$ cat config.mk
export PLATFORM = ihp-sg13g2
export DESIGN_NAME = fft_load_flat
export DESIGN_NICKNAME = d
export VERILOG_FILES = /design/src/rtl/fft_load_if.sv /design/src/rtl/fft_load.sv /design/src/flat_wrapper.sv
export SDC_FILE = /design/constraint.sdc
export NUM_CORES = 1
export LEC_CHECK = 0
export BUFFER_PORTS_ARGS = -buffer_cell sg13g2_buf_2
export CAP_MARGIN = 0
export CORE_ASPECT_RATIO = 0.9
export CORE_MARGIN = 20
export CORE_UTILIZATION = 50
export CTS_CLUSTER_SIZE = 7
export DETAILED_ROUTE_END_ITERATION = 7
export GPL_TIMING_DRIVEN = 1
export PLACE_DENSITY_LB_ADDON = 0.08
export SETUP_SLACK_MARGIN = 0.1
export SYNTH_ARGS = -nofsm -noshare
export SYNTH_HDL_FRONTEND = slang
export SYNTH_SLANG_ARGS = --single-unit
$ cat constraint.sdc
create_clock -name iCLK -period 2.15 [get_ports iCLK]
set_input_delay 0.215 -clock iCLK [delete_from_list [all_inputs] [get_ports iCLK]]
set_output_delay 0.215 -clock iCLK [all_outputs]
set_load 0.02 [all_outputs]
$ cat src/rtl/fft_load_if.sv
// fft_load_if: sample stream, FFT handshake and bank-write bus of the FFT input loader
interface fft_load_if #(parameter int DATA_W = 16);
  logic              iVALID;
  logic              oREADY;
  logic [DATA_W-1:0] iDATA_RE;
  logic [DATA_W-1:0] iDATA_IM;
  logic              iFFT_RDY;
  logic              oSTART;
  logic [3:0]        oWE;
  logic [8:0]        oADDR_WR;
  logic [DATA_W-1:0] oDATA_RE;
  logic [DATA_W-1:0] oDATA_IM;
  logic              oBUSY;
  logic              iCLR_OVF;
  logic [7:0]        oOVF_CNT;
  modport master (
    output iVALID, iDATA_RE, iDATA_IM, iFFT_RDY, iCLR_OVF,
    input  oREADY, oSTART, oWE, oADDR_WR, oDATA_RE, oDATA_IM, oBUSY, oOVF_CNT
  );
  modport slave (
    input  iVALID, iDATA_RE, iDATA_IM, iFFT_RDY, iCLR_OVF,
    output oREADY, oSTART, oWE, oADDR_WR, oDATA_RE, oDATA_IM, oBUSY, oOVF_CNT
  );
endinterface

$ cat src/rtl/fft_load.sv
// fft_load: writes a 2048-sample frame into four 512-word banks, then kicks the FFT and waits for it.
// Optional dropped-valid counter on oOVF_CNT when FFT_LOAD_OVF_EN is defined.
module fft_load #(
  parameter int DATA_W = 16,
  parameter int N_LOG2 = 11
) (
  input logic       iCLK,
  input logic       iRESET,
  fft_load_if.slave lb
);
  typedef enum logic [1:0] {LOAD, FULL, KICK, BUSY} state_t;
  state_t            state_q, state_d;
  logic [N_LOG2-1:0] cnt_q, cnt_d;
  logic              seen_low_q, seen_low_d;
  logic              ready_q, busy_q, start_q;
  logic [3:0]        we_q, we_d;
  logic [N_LOG2-3:0] addr_q, addr_d;
  logic [DATA_W-1:0] re_q, re_d, im_q, im_d;
  logic              acc;
  always_comb begin
    acc        = lb.iVALID & ready_q;
    state_d    = (state_q == LOAD) ? ((acc && &cnt_q) ? FULL : LOAD) :
                 (state_q == FULL) ? (lb.iFFT_RDY ? KICK : FULL) :
                 (state_q == KICK) ? BUSY :
                 ((lb.iFFT_RDY && seen_low_q) ? LOAD : BUSY);
    cnt_d      = acc ? cnt_q + 1'b1 : cnt_q;
    // seen_low proves the FFT actually went busy before we trust its ready flag again
    seen_low_d = (state_q == KICK) ? 1'b0 : (state_q == BUSY && !lb.iFFT_RDY) ? 1'b1 : seen_low_q;
    we_d       = acc ? 4'b0001 << cnt_q[N_LOG2-1 -: 2] : 4'b0000;
    addr_d     = acc ? cnt_q[N_LOG2-3:0] : addr_q;
    re_d       = acc ? lb.iDATA_RE : re_q;
    im_d       = acc ? lb.iDATA_IM : im_q;
  end
  always_ff @(posedge iCLK) begin
    if (iRESET) begin
      state_q    <= LOAD;
      cnt_q      <= '0;
      seen_low_q <= 1'b0;
      ready_q    <= 1'b1;
      busy_q     <= 1'b0;
      start_q    <= 1'b0;
      we_q       <= 4'b0000;
      addr_q     <= '0;
      re_q       <= '0;
      im_q       <= '0;
    end else begin
      state_q    <= state_d;
      cnt_q      <= cnt_d;
      seen_low_q <= seen_low_d;
      ready_q    <= state_d == LOAD;
      busy_q     <= state_d != LOAD;
      start_q    <= state_d == KICK;
      we_q       <= we_d;
      addr_q     <= addr_d;
      re_q       <= re_d;
      im_q       <= im_d;
    end
  end
  assign lb.oREADY   = ready_q;
  assign lb.oBUSY    = busy_q;
  assign lb.oSTART   = start_q;
  assign lb.oWE      = we_q;
  assign lb.oADDR_WR = addr_q;
  assign lb.oDATA_RE = re_q;
  assign lb.oDATA_IM = im_q;
`ifdef FFT_LOAD_OVF_EN
  logic [7:0] ovf_q, ovf_d;
  always_comb ovf_d = lb.iCLR_OVF ? 8'd0 : (lb.iVALID && !ready_q && !(&ovf_q)) ? ovf_q + 8'd1 : ovf_q;
  always_ff @(posedge iCLK) ovf_q <= iRESET ? 8'd0 : ovf_d;
  assign lb.oOVF_CNT = ovf_q;
`else
  logic unused_clr;
  assign unused_clr  = lb.iCLR_OVF;
  assign lb.oOVF_CNT = 8'd0;
`endif
endmodule

$ cat src/flat_wrapper.sv
// flat-port wrapper written by rule: the top's interface ports become plain ports
module fft_load_flat 
#(
  parameter int DATA_W = 16,
  parameter int N_LOG2 = 11
)
  (iCLK, iRESET, lb_iVALID, lb_iDATA_RE, lb_iDATA_IM, lb_iFFT_RDY, lb_iCLR_OVF, lb_oREADY, lb_oSTART, lb_oWE, lb_oADDR_WR, lb_oDATA_RE, lb_oDATA_IM, lb_oBUSY, lb_oOVF_CNT);
  fft_load_if #(.DATA_W(DATA_W)) lb_i ();
  input logic iCLK;
  input logic iRESET;
  input wire logic [$bits(lb_i.iVALID)-1:0] lb_iVALID;
  input wire logic [$bits(lb_i.iDATA_RE)-1:0] lb_iDATA_RE;
  input wire logic [$bits(lb_i.iDATA_IM)-1:0] lb_iDATA_IM;
  input wire logic [$bits(lb_i.iFFT_RDY)-1:0] lb_iFFT_RDY;
  input wire logic [$bits(lb_i.iCLR_OVF)-1:0] lb_iCLR_OVF;
  output wire logic [$bits(lb_i.oREADY)-1:0] lb_oREADY;
  output wire logic [$bits(lb_i.oSTART)-1:0] lb_oSTART;
  output wire logic [$bits(lb_i.oWE)-1:0] lb_oWE;
  output wire logic [$bits(lb_i.oADDR_WR)-1:0] lb_oADDR_WR;
  output wire logic [$bits(lb_i.oDATA_RE)-1:0] lb_oDATA_RE;
  output wire logic [$bits(lb_i.oDATA_IM)-1:0] lb_oDATA_IM;
  output wire logic [$bits(lb_i.oBUSY)-1:0] lb_oBUSY;
  output wire logic [$bits(lb_i.oOVF_CNT)-1:0] lb_oOVF_CNT;
  assign lb_i.iVALID = lb_iVALID;
  assign lb_i.iDATA_RE = lb_iDATA_RE;
  assign lb_i.iDATA_IM = lb_iDATA_IM;
  assign lb_i.iFFT_RDY = lb_iFFT_RDY;
  assign lb_i.iCLR_OVF = lb_iCLR_OVF;
  assign lb_oREADY = lb_i.oREADY;
  assign lb_oSTART = lb_i.oSTART;
  assign lb_oWE = lb_i.oWE;
  assign lb_oADDR_WR = lb_i.oADDR_WR;
  assign lb_oDATA_RE = lb_i.oDATA_RE;
  assign lb_oDATA_IM = lb_i.oDATA_IM;
  assign lb_oBUSY = lb_i.oBUSY;
  assign lb_oOVF_CNT = lb_i.oOVF_CNT;
  fft_load #(.DATA_W(DATA_W), .N_LOG2(N_LOG2)) u_core (.iCLK(iCLK), .iRESET(iRESET), .lb(lb_i));
endmodule
## After elaboration in Yosys (flattened, before gate mapping)

Cells that the tools add are included.

| storage, ports and cells | value |
|---|---|
| bits in registers | 62 |
| word-level logic and storage cells | 34 |
| output and inout port bits | 56 |

| operators by class | value |
|---|---|
| reduce and logical (&&, ||, !) cells | 10 |
| muxes and demuxes | 6 |
| bitwise logic cells | 2 |
| shift operators | 1 |
| add/subtract/negate cells | 1 |
| equal/unequal tests | 4 |

Operator list:

| operator | count |
|---|---|
| adder 11 x 1 -> 11 bit, second input constant | 1 |
| AND reduction 11 bit | 1 |
| 2-to-1 mux 2 bit | 5 |
| equality test 2 bit, second input constant | 3 |
| zero test 2 bit | 2 |
| OR reduction 2 bit | 2 |
| left shift 1 x 2 -> 4 bit, first input constant | 1 |
| logical AND 1 bit | 3 |
| equality test 2 x 1 -> 1 bit, second input constant | 1 |
| nonzero test 2 bit | 1 |
| bitwise AND 1 bit | 1 |
| zero test 1 bit | 1 |
| 2-to-1 mux 1 bit | 1 |
| NOT 1 bit | 1 |

## Depth between registers and ports, before layout

Gate-level depths: netlist of the first run.

| depth | value |
|---|---|
| depth after elaboration | 6 |
| depth in mapped cells | 5 |
| depth with buffers taken out | 3 |

## Worst setup path before layout of the first run

OpenSTA, ideal clock, no wires.

| path | value |
|---|---|
| path type | flip-flop to flip-flop |
| start | register u_core.cnt_q[3] |
| end | register u_core.state_q[0] |
| path buffers | 0 |
| stages on the path, launching flop included | 4 |
| path slack | 1.151 ns |
| arrival | 0.860 ns |
| cells stage by stage | dfrbpq_1 nand4_1 or4_1 a221oi_1 |

| on the way | value |
|---|---|
| longest elaborated chain between the ends | 4 |

RTL lines:

| element | line | RTL |
|---|---|---|
| start: declaration | fft_load.sv:13 | `logic [N_LOG2-1:0] cnt_q, cnt_d;` |
| start signal: assignment | fft_load.sv:48 | `cnt_q <= cnt_d;` |
| AND reduction 11 bit | fft_load.sv:22 | `state_d = (state_q == LOAD) ? ((acc && &cnt_q) ? FULL : LOAD) :` |
| logical AND 1 bit | fft_load.sv:22 |  |
| 2-to-1 mux 1 bit | fft_load.sv:22 |  |
| 2-to-1 mux 2 bit | fft_load.sv:22 |  |
| end signal: assignment | fft_load.sv:47 | `state_q <= state_d;` |
| end: declaration | fft_load.sv:12 | `state_t state_q, state_d;` |

Every way passes these cells.
A chain may end at the register's enable or synchronous reset.

## Worst setup path in the final report of the first run

Same ends and word-level chain as after synthesis.

==> reports/summary.txt, run 1 <==
Outcome - finished with violations
Failing checks - max-fanout violations
Leading area contributor after synthesis - dfrbpq_1
Clock sink total - 62
Wl on Metal2 - 5297 um
Cells after Synth - 279
Synth cell count leaders - nand2_1, dfrbpq_1, a21oi_1
Data required time of the worst path - 2.33 ns
Wirelength, routed - 9413 um
Via density - 4.888
Post_cts resized - 0
WP data arrival - 1.35 ns
Post-route setup slack - 0.9816 ns
Slew Limit Fails - 0
Maximum Capacitance Violations - 0
Final Hold Fails - 0
CTS tree - built
Fraction of layout cells with a size suffix above 1 - 0.2292
Slew margin rel. - 0.8597
Hold_sp - lb_iDATA_RE[6]
Total Die Area - 0.01922 mm2
Max-fanout violation count - 1
Final Cell Area - 0.006481 mm2
Setup Skew - 0.002886 ns
Largest net degree at the start of global routing - 17
Clock Latency Late Sink - 0.32 ns
Slowest CP cell - nand4_1
Antenna violations before repair - 0
Peak per-stage delay on the critical path - 0.34 ns
Worst-path clk slew - 0.03 ns
Synth Area per Inst - 17.42 um2
Final setup vio count - 0
F_max - 0.8559 GHz
Measured slew at the worst slew-check pin - 0.3519 ns
Total global-route track usage - 0.06815
Vias in the first global route - 2181
Peak supply drop - 12.90 mV
Count leader, synth - nand2_1
DR WL Metal4 - 68 um
Drt first pass iters - 4
Mapped Area - 0.004861 mm2
CP Max Fanout - 7
RePlAce Congestion - 0.4873
Worst r2r path cells - 3
Yosys top cell area share - 0.6249
Core ar. - 0.009406 mm2
DR iter-0 viols - 95
Initial core utilization - 0.5168
Chip width - 143.9 um
Pwr Density - 409.3 mW/mm2
Reg-to-reg critical path endpoint - u_core.state_q[0]
Worst hold path class - in2reg
Post-route DRC violation count - 0
Synth warn - 1
Clk buf depth - 2
Area Overhead vs Synth - 33.33%
Antenna Nets Post-Route - 0
Flop2flop setup slack - 0.98 ns
Hold buffer count at CTS - 0
Area after DPL - 0.006078 mm2
Final total negative setup slack - 0 ns
Worst hold stages - 3
Post-place setup slack - 0.9738 ns
Final worst-path cycle share - 0.5434
Synth Flop Type - dfrbpq_1
I/O Buffers - 83
Synth cell types - 24
Crit path max-delay family - simple AND/OR/NAND/NOR gates
Avg WL per Cell - 21.15 um
Critical Path, Cell by Cell - nand4_1, or4_1, a221oi_1
Worst setup EP type - register
DR WL Metal3 - 4047 um
Critical path buffers and inverters - 0
Post-CTS Setup Bufs - 0
Hold worst-path end - u_core.lb.oDATA_RE[6]
Minimum clock period - 1.168 ns
Site row count - 24
Overflow after GRT - 0
WS Path Type - reg2reg
Largest cells by area after synthesis - dfrbpq_1, nand2_1, a21oi_1
RSZ-0062 raised after global routing - false
#FFs+latches synth - 62
Via count - 2175
Sequential area share after synthesis - 0.6249
First-pass GRT wire length - 14160 um
Dpl hpwl - 7578 um
Final nets - 482
Root buffer cell - buf_4
CTS Buf Count - 17
RR Startpoint - u_core.cnt_q[3]
Well tap count - 0
Leak pwr - 217.3 nW
ANT cells - 0
H-tree Lvls - 4
Num ports - 93
Vert. Die Dim - 133.5 um
Startpoint types - register
## metal layers
layer | part of all wire | track usage
Metal2 | 0.56 | 0.1718
Metal3 | 0.43 | 0.1074
Metal4 | 0.0072 | 0
Metal5 | 0 | 0
## layout make-up
class                   count  area [um2]
flip-flops and latches     62        3037
fillers                   460        2925
multi-input cells         183        1588
repair buffers            105       912.6
tie cells                  70       508.0
clock buffers              17       391.9
inverters                   6       32.66
clock inverters             2       10.89
## worst max-delay path by stage
stage,start,slack (ns),endpoint,depth (start not counted)
floorplan,u_core.cnt_q[3],1.15,u_core.state_q[0],3
global placement,lb_iVALID,1.0,u_core.lb.oDATA_IM[2],6
detailed placement,lb_iVALID,0.97,u_core.lb.oDATA_IM[7],6
CTS,u_core.cnt_q[3],0.98,u_core.state_q[0],3
global route,u_core.cnt_q[3],0.88,u_core.state_q[0],3
finish,u_core.cnt_q[3],0.98,u_core.state_q[0],3
## power breakdown
group	total, mW	internal [mW]	switching [mW]
Sequential	1.62	1.61	0.0141
Combinational	0.158	0.0567	0.101
Clock	0.871	0.561	0.310
## registers in the layout, indices dropped and copies added, names as in the netlist
signal	count
u_core.cnt_q	11
u_core.lb.oADDR_WR	9
u_core.lb.oBUSY	1
u_core.lb.oDATA_IM	16
u_core.lb.oDATA_RE	16
u_core.lb.oREADY	1
u_core.lb.oSTART	1
u_core.lb.oWE	4
u_core.seen_low_q	1
u_core.state_q	2
## kinds of logic (layout without fill, tap and decap cells)
logic type | count (synthesis) | in the layout | synth area share
AOI/OAI and AO/OA | 54 | 54 | 0.1027
xor gates and xnor gates | 3 | 3 | 0.008959
buffers and inverters | 32 | 130 | 0.04554
DFF | 62 | 62 | 0.6249
muxes | 4 | 4 | 0.01493
other | 2 | 70 | 0.002986
and+or+nand+nor | 122 | 122 | 0.2001
## worst register-to-register path, delay by kind of cell (launching register included)
| family | cells | stage delay [ns] |
|---|---|---|
| and+or+nand+nor | 2 | 0.65 |
| AOI/OAI and AO/OA | 1 | 0.15 |
| DFF | 1 | 0.23 |
## placed cells by master, fill, tap and decap left out
cell type | Yosys | final
a21o_1 | 1 | 1
or3_1 | 2 | 2
a21oi_1 | 48 | 48
dfrbpq_1 | 62 | 62
xnor2_1 | 2 | 2
nand3_1 | 3 | 3
o21ai_1 | 4 | 4
nor2_1 | 11 | 11
mux2_1 | 4 | 4
nor4_1 | 4 | 4
nor2b_1 | 2 | 2
a221oi_1 | 1 | 1
and2_1 | 2 | 2
nand2b_1 | 1 | 1
buf_2 | 0 | 83
nor3_1 | 6 | 6
tielo | 1 | 8
xor2_1 | 1 | 1
buf_4 | 0 | 1
nand2_1 | 84 | 84
or4_1 | 1 | 1
buf_8 | 0 | 16
nand4_1 | 4 | 4
or3_2 | 2 | 2
buf_1 | 26 | 22
inv_1 | 6 | 8
tiehi | 1 | 62
## per-stage QoR
stage,total power [mW],cells,hold slack [ns],utilization
final,2.652,445,0.06142,0.6890
after global routing,2.733,445,0.03258,0.6890
after CTS,2.670,445,0.04600,0.6890
after detailed placement,1.795,426,0.2897,0.6462
after global placement,1.790,426,0.2737,0.6462
after floorplan,1.725,347,0.2647,-
Note: power is estimated with default switching activity, not from simulation.
==> run 2, diff against run 1 <==
--- a/config.mk
+++ b/config.mk
@@ -9,7 +9,7 @@
 export CAP_MARGIN = 0
 export CORE_ASPECT_RATIO = 0.9
 export CORE_MARGIN = 20
-export CORE_UTILIZATION = 50
+export CORE_UTILIZATION = 46
 export CTS_CLUSTER_SIZE = 7
 export DETAILED_ROUTE_END_ITERATION = 7
 export GPL_TIMING_DRIVEN = 1
==> constraint.sdc (replaced) <==
create_clock -name iCLK -period 0.9 [get_ports iCLK]
set_input_delay 0.09 -clock iCLK [delete_from_list [all_inputs] [get_ports iCLK]]
set_output_delay 0.09 -clock iCLK [all_outputs]
set_load 0.02 [all_outputs]
==> reports/summary.txt, run 2 (synthesis gave the netlist of run 1 again) <==
Final nets - 551 (+14%)
H-tree Lvls - 4 (unchanged)
RR Startpoint - u_core.cnt_q[7]
Slew margin rel. - 0.9023 (+0.04266)
Worst setup EP type - register
Critical path buffers and inverters - 2 (+2)
Final setup vio count - 1 (+1)
Worst hold stages - 3 (unchanged)
Worst setup path startpoint - u_core.cnt_q[7]
Chip width - 148.4 um (+3.1%)
Worst hold path class - in2reg
Final Power - 6.877 mW (+160%)
First-pass GRT wire length - 16190 um (+14%)
Site row count - 25 (+4.2%)
RePlAce Congestion - 0.5237 (+7.5%)
Minimum clock period - 0.9097 ns (-0.2586 ns)
Overflow after GRT - 0 (unchanged)
Via density - 4.740 (-3.0%)
Maximum Capacitance Violations - 0 (unchanged)
Worst-path clk slew - 0.03 ns (about the same)
Post-route DRC violation count - 0 (unchanged)
Worst r2r path cells - 5 (+2)
Cell depth of the worst setup path - 5 (+2)
Fin cells - 527 (+18%)
Outcome - finished with violations
Startpoint types - register
Final worst-path cycle share - 1.011 (+0.4674)
Dpl hpwl - 7665 um (+1.1%)
Leak pwr - 202.6 nW (-6.7%)
Area after DPL - 0.006338 mm2 (+4.3%)
Total global-route track usage - 0.07227 (+0.004122)
Most frequent cells in the layout - buf_2, tiehi, dfrbpq_1, nand2_1, buf_1
Crit path max-delay family - simple AND/OR/NAND/NOR gates
CTS Buf Count - 17 (unchanged)
Failing checks - max-fanout violations, negative setup slack
Max-fanout violation count - 1 (unchanged)
Core ar. - 0.01021 mm2 (+8.5%)
Via count - 2498 (+15%)
Pwr Density - 843.1 mW/mm2 (+110%)
Cell Count Post-Placement - 446 (+4.7%)
CP Max Fanout - 3 (-4)
Data required time of the worst path - 1.12 ns (-1.21 ns)
Most common cell after layout, fill and taps aside - buf_2
Peak supply drop - 18.84 mV (+46%)
Peak per-stage delay on the critical path - 0.18 ns (-0.16 ns)
Post-place setup slack - -0.01022 ns (-0.9840 ns)
Final Hold Fails - 0 (unchanged)
Vias in the first global route - 2546 (+17%)
Avg WL per Cell - 22.00 um (+4.0%)
F_max - 1.099 GHz (+28%)
Fraction of layout cells with a size suffix above 1 - 0.3814 (+0.1522)
Measured slew at the worst slew-check pin - 0.2450 ns (-0.1070 ns)
WP data arrival - 1.13 ns (-0.22 ns)
Clk buf depth - 2 (unchanged)
RSZ-0062 raised after global routing - true
Antenna violations before repair - 0 (unchanged)
WS Path Type - reg2reg
DR iter-0 viols - 157 (+65%)
Drt first pass iters - 4 (unchanged)
Initial core utilization - 0.4763 (-0.04052)
Clock Latency Late Sink - 0.34 ns (+0.02 ns)
ANT cells - 0 (unchanged)
I/O Buffers - 83 (unchanged)
Slowest CP cell - dfrbpq_1
Final total negative setup slack - -0.009745 ns (-0.009745 ns)
Flop2flop setup slack - -0.01 ns (-0.99 ns)
Antenna Nets Post-Route - 0 (unchanged)
Clock sink total - 62 (unchanged)
CP endpoint - u_core.cnt_q[9]
Num ports - 93 (unchanged)
Wirelength, routed - 11590 um (+23%)
Well tap count - 0 (unchanged)
Reg-to-reg critical path endpoint - u_core.cnt_q[9]
Area Overhead vs Synth - 67.82%
Largest net degree at the start of global routing - 17 (unchanged)
Total Die Area - 0.02040 mm2 (+6.1%)
Setup Skew - 0.002746 ns (-0.0001403 ns)
Root buffer cell - buf_4
CTS tree - built
Vert. Die Dim - 137.5 um (+3.0%)
Critical Path, Cell by Cell - nand4_1, buf_2, buf_1, nor3_2, mux2_1
Slew Limit Fails - 0 (unchanged)
Post-route setup slack - -0.009745 ns (-0.9914 ns)
Final Cell Area - 0.008158 mm2 (+26%)
[run 2: changes by cell type in the layout (fill, tap and decap cells not counted), moves of 4 or more]
cell | before | now
dlygate4sd3_1 | 0 | 33
nand2_1 | 84 | 51
nand2_2 | 0 | 33
a21oi_1 | 48 | 18
a21oi_2 | 0 | 30
buf_1 | 22 | 48
buf_8 | 16 | 27
dfrbpq_1 | 62 | 55
dfrbpq_2 | 0 | 7
buf_16 | 0 | 6
buf_4 | 1 | 5
[run 2: power breakdown]
group          switching (mW)  total (mW)  internal, mW
clock                   0.846        2.35          1.51
sequential             0.0362        3.88          3.85
combinational           0.320       0.642         0.322
total                    1.20        6.88          5.68
[run 2: cell type report]
type,count,area (um2)
Inverter,6,32.66
Fill cell,391,2048
Clock buffer,30,486.3
Timing Repair Buffer,174,2154
Tie cell,70,508.0
Clock inverter,2,10.89
Multi-Input combinational cell,183,1916
Sequential cell,62,3050
[run 2: routing by layer]
metal	vias to the layer above	global-route usage	part of all wire	routed length (um)
Metal1	1386	-	-	-
Metal2	1093	0.1856	0.59	6812
Metal3	19	0.1117	0.40	4692
Metal4	0	0	0.0076	88
Metal5	-	0	0	0
[run 2: repair_timing]
item / in CTS / in global routing
gates resized for setup: 20 / 86
endpoints found under the hold margin: 34 / 0
cloned: 0 / 0
setup buffers: 11 / 5
endpoints found under the setup margin: 48 / 46
pin swaps: 7 / 40
hold buffers: 33 / 0
[run 2: worst reg2reg max path, stage delays in order (launching register included)]
cell and delay (ns):
dfrbpq_1 0.18, nand4_1 0.15, buf_2 0.13, buf_1 0.08, nor3_2 0.08, mux2_1 0.17
[run 2: worst min-delay path by stage]
stage | to | from
2_1_floorplan | u_core.lb.oSTART | lb_iFFT_RDY
3_5_place_dp | u_core.lb.oDATA_IM[9] | lb_iDATA_IM[9]
6_report | u_core.lb.oADDR_WR[0] | lb_iVALID
5_1_grt | u_core.lb.oADDR_WR[0] | lb_iVALID
4_1_cts | u_core.lb.oADDR_WR[0] | lb_iVALID
3_3_place_gp | u_core.lb.oDATA_IM[6] | lb_iDATA_IM[6]
[run 2: through the flow]
step,hold slack [ns],utilization
floorplan,0.1912,-
CTS,0.01916,0.7390
global placement,0.2597,0.6210
detailed placement,0.2638,0.6210
global route,0.02334,0.7993
finish,0.02938,0.7993
==> run 3, diff against run 2 <==
--- a/config.mk
+++ b/config.mk
@@ -7,7 +7,7 @@
 export LEC_CHECK = 0
 export BUFFER_PORTS_ARGS = -buffer_cell sg13g2_buf_2
 export CAP_MARGIN = 0
-export CORE_ASPECT_RATIO = 0.9
+export CORE_ASPECT_RATIO = 1.1
 export CORE_MARGIN = 20
 export CORE_UTILIZATION = 46
 export CTS_CLUSTER_SIZE = 7
==> reports/summary.txt, run 3 (synthesis gave the netlist of run 1 again) <==
Most common cell after layout, fill and taps aside - buf_2
Worst hold path class - in2reg
Fraction of layout cells with a size suffix above 1 - 0.4398 (+0.05845)
Maximum Capacitance Violations - 0 (unchanged)
Data required time of the worst path - 1.12 ns (about the same)
Worst r2r path cells - 4 (-1)
Comb pwr share - 0.099 (+0.006)
Initial core utilization - 0.4888 (+0.01251)
Flop pwr share - 0.564 (about the same)
Post-place setup slack - -0.01070 ns (-0.0004798 ns)
Well tap count - 0 (unchanged)
Critical Path, Cell by Cell - nand4_1, buf_2, nor4_2, mux2_1
Post-route setup slack - -0.02689 ns (-0.01714 ns)
Site row count - 27 (+8.0%)
WP data arrival - 1.14 ns (about the same)
Measured slew at the worst slew-check pin - 0.2235 ns (-0.02147 ns)
H-tree Lvls - 4 (unchanged)
Final nets - 557 (+1.1%)
Total global-route track usage - 0.08239 (+0.01012)
Leak pwr - 183.8 nW (-9.3%)
DR iter-0 viols - 176 (+12%)
Final setup vio count - 5 (+4)
Util after Layout - 0.8367 (+0.03742)
Cell internal pwr - 5.684 mW (+0.16%)
DR WL Metal4 - 286 um (+230%)
Slew margin rel. - 0.9109 (+0.008563)
Final worst-path cycle share - 1.030 (+0.01905)
Num ports - 93 (unchanged)
Area Overhead vs Synth - 71.18%
Largest net degree at the start of global routing - 17 (unchanged)
Most frequent cells in the layout - buf_2, tiehi, dfrbpq_1, nand2_1, nand2_2
Overflow after GRT - 0 (unchanged)
Sw Ratio - 0.1751 (+0.0002749)
Reg-to-reg critical path endpoint - u_core.cnt_q[10]
Startpoint types - register
Avg WL per Cell - 23.07 um (+4.9%)
CTS tree - built
First-pass GRT wire length - 18420 um (+14%)
Clock sink total - 62 (unchanged)
Hold_sp - lb_iVALID
Core ar. - 0.009945 mm2 (-2.6%)
Vias in the first global route - 2729 (+7.2%)
Worst-path clk slew - 0.03 ns (about the same)
Outcome - finished with violations
Clock group share of total power - 0.337 (-0.005)
Clk buf depth - 2 (unchanged)
Minimum clock period - 0.9269 ns (+0.01714 ns)
Flop2flop setup slack - -0.03 ns (-0.02 ns)
Max-fanout violation count - 1 (unchanged)
Worst setup path startpoint - u_core.cnt_q[7]
F_max - 1.079 GHz (-1.8%)
Failing checks - max-fanout violations, negative setup slack
Slew Limit Fails - 0 (unchanged)
RSZ-0062 raised after global routing - true
Slowest CP cell - dfrbpq_1
CP Max Fanout - 3 (unchanged)
Root buffer cell - buf_4
Setup Skew - 0.009994 ns (+0.007248 ns)
Peak per-stage delay on the critical path - 0.19 ns (about the same)
I/O Buffers - 83 (unchanged)
Vert. Die Dim - 147.8 um (+7.5%)
CP endpoint - u_core.cnt_q[10]
Drt first pass iters - 4 (unchanged)
ANT cells - 0 (unchanged)
Post-route DRC violation count - 0 (unchanged)
Final Power - 6.891 mW (+0.20%)
Pwr Density - 828.1 mW/mm2 (-1.8%)
Worst setup EP type - register
Final Hold Fails - 0 (unchanged)
Total Die Area - 0.02040 mm2 (about the same)
Wl on Metal2 - 7156 um (+5.0%)
Fill cells - 349 (-11%)
Antenna Nets Post-Route - 0 (unchanged)
Dpl hpwl - 7727 um (+0.80%)
RR Startpoint - u_core.cnt_q[7]
RePlAce Congestion - 0.5716 (+9.1%)
Peak supply drop - 10.35 mV (-45%)
DR WL Metal3 - 4828 um (+2.9%)
Switching pwr - 1.206 mW (+0.35%)
CTS Buf Count - 17 (unchanged)
Chip width - 138.0 um (-7.0%)
WS Path Type - reg2reg
Antenna violations before repair - 0 (unchanged)
Via count - 2656 (+6.3%)
Via density - 4.992 (+5.3%)
Wirelength, routed - 12270 um (+5.8%)
Final total negative setup slack - -0.06230 ns (-0.05256 ns)
Clock Latency Late Sink - 0.34 ns (about the same)
run 3: layout make-up:
| cell class | instances | area, um2 | area share |
|---|---|---|---|
| clock buffer | 29 | 479.0 | 0.05757 |
| tie | 70 | 508.0 | 0.06106 |
| multi-input combinational | 183 | 2016 | 0.2423 |
| inverter | 6 | 32.66 | 0.003925 |
| timing repair buffer | 180 | 2223 | 0.2671 |
| sequential | 62 | 3052 | 0.3668 |
| clock inverter | 2 | 10.89 | 0.001308 |
run 3: critical path: cells and delay by family (launching register included):
| family | cells | cell delay (ns) |
|---|---|---|
| DFF | 1 | 0.19 |
| and+or+nand+nor | 2 | 0.30 |
| muxes | 1 | 0.19 |
| buffers and inverters | 1 | 0.13 |
run 3: power by group through the flow:
stage | registers, mW | logic, mW | clock network, mW
3_5_place_dp | 3.91 | 0.411 | 0
3_3_place_gp | 3.91 | 0.404 | 0
2_1_floorplan | 3.96 | 0.167 | 0
4_1_cts | 3.88 | 0.590 | 2.35
5_1_grt | 3.89 | 0.731 | 2.49
6_report | 3.89 | 0.681 | 2.32
run 3: timing repair:
item,in CTS,in global routing
gates resized for setup,72,65
hold buffers,35,0
endpoints found under the setup margin,51,55
gates cloned,0,0
endpoints found under the hold margin,37,0
pin swaps,37,15
setup buffers,9,12
run 3: worst min-delay path by stage:
stage,to,slack [ns],cells past startpoint
after floorplan,u_core.lb.oSTART,0.19,2
after global placement,u_core.lb.oDATA_RE[9],0.26,3
after detailed placement,u_core.lb.oDATA_IM[12],0.26,3
after CTS,u_core.lb.oWE[2],0.07,4
after global routing,u_core.lb.oWE[2],0.11,4
final,u_core.lb.oWE[2],0.12,4
run 3: through the flow:
| step | hold WS [ns] | instances | cell area (um2) |
|---|---|---|---|
| after floorplan | 0.1912 | 347 | 5391 |
| after global placement | 0.2582 | 445 | 6334 |
| after detailed placement | 0.2639 | 445 | 6334 |
| after CTS | 0.07016 | 520 | 7878 |
| after global routing | 0.1122 | 532 | 8321 |
| final | 0.1167 | 532 | 8321 |
run 3: layer usage:
metal	part of all wire	GRT usage	vias up
Metal1	-	-	1389
Metal5	0	0	-
Metal2	0.58	0.2324	1212
Metal4	0.023	0.0009285	0
Metal3	0.39	0.1126	55
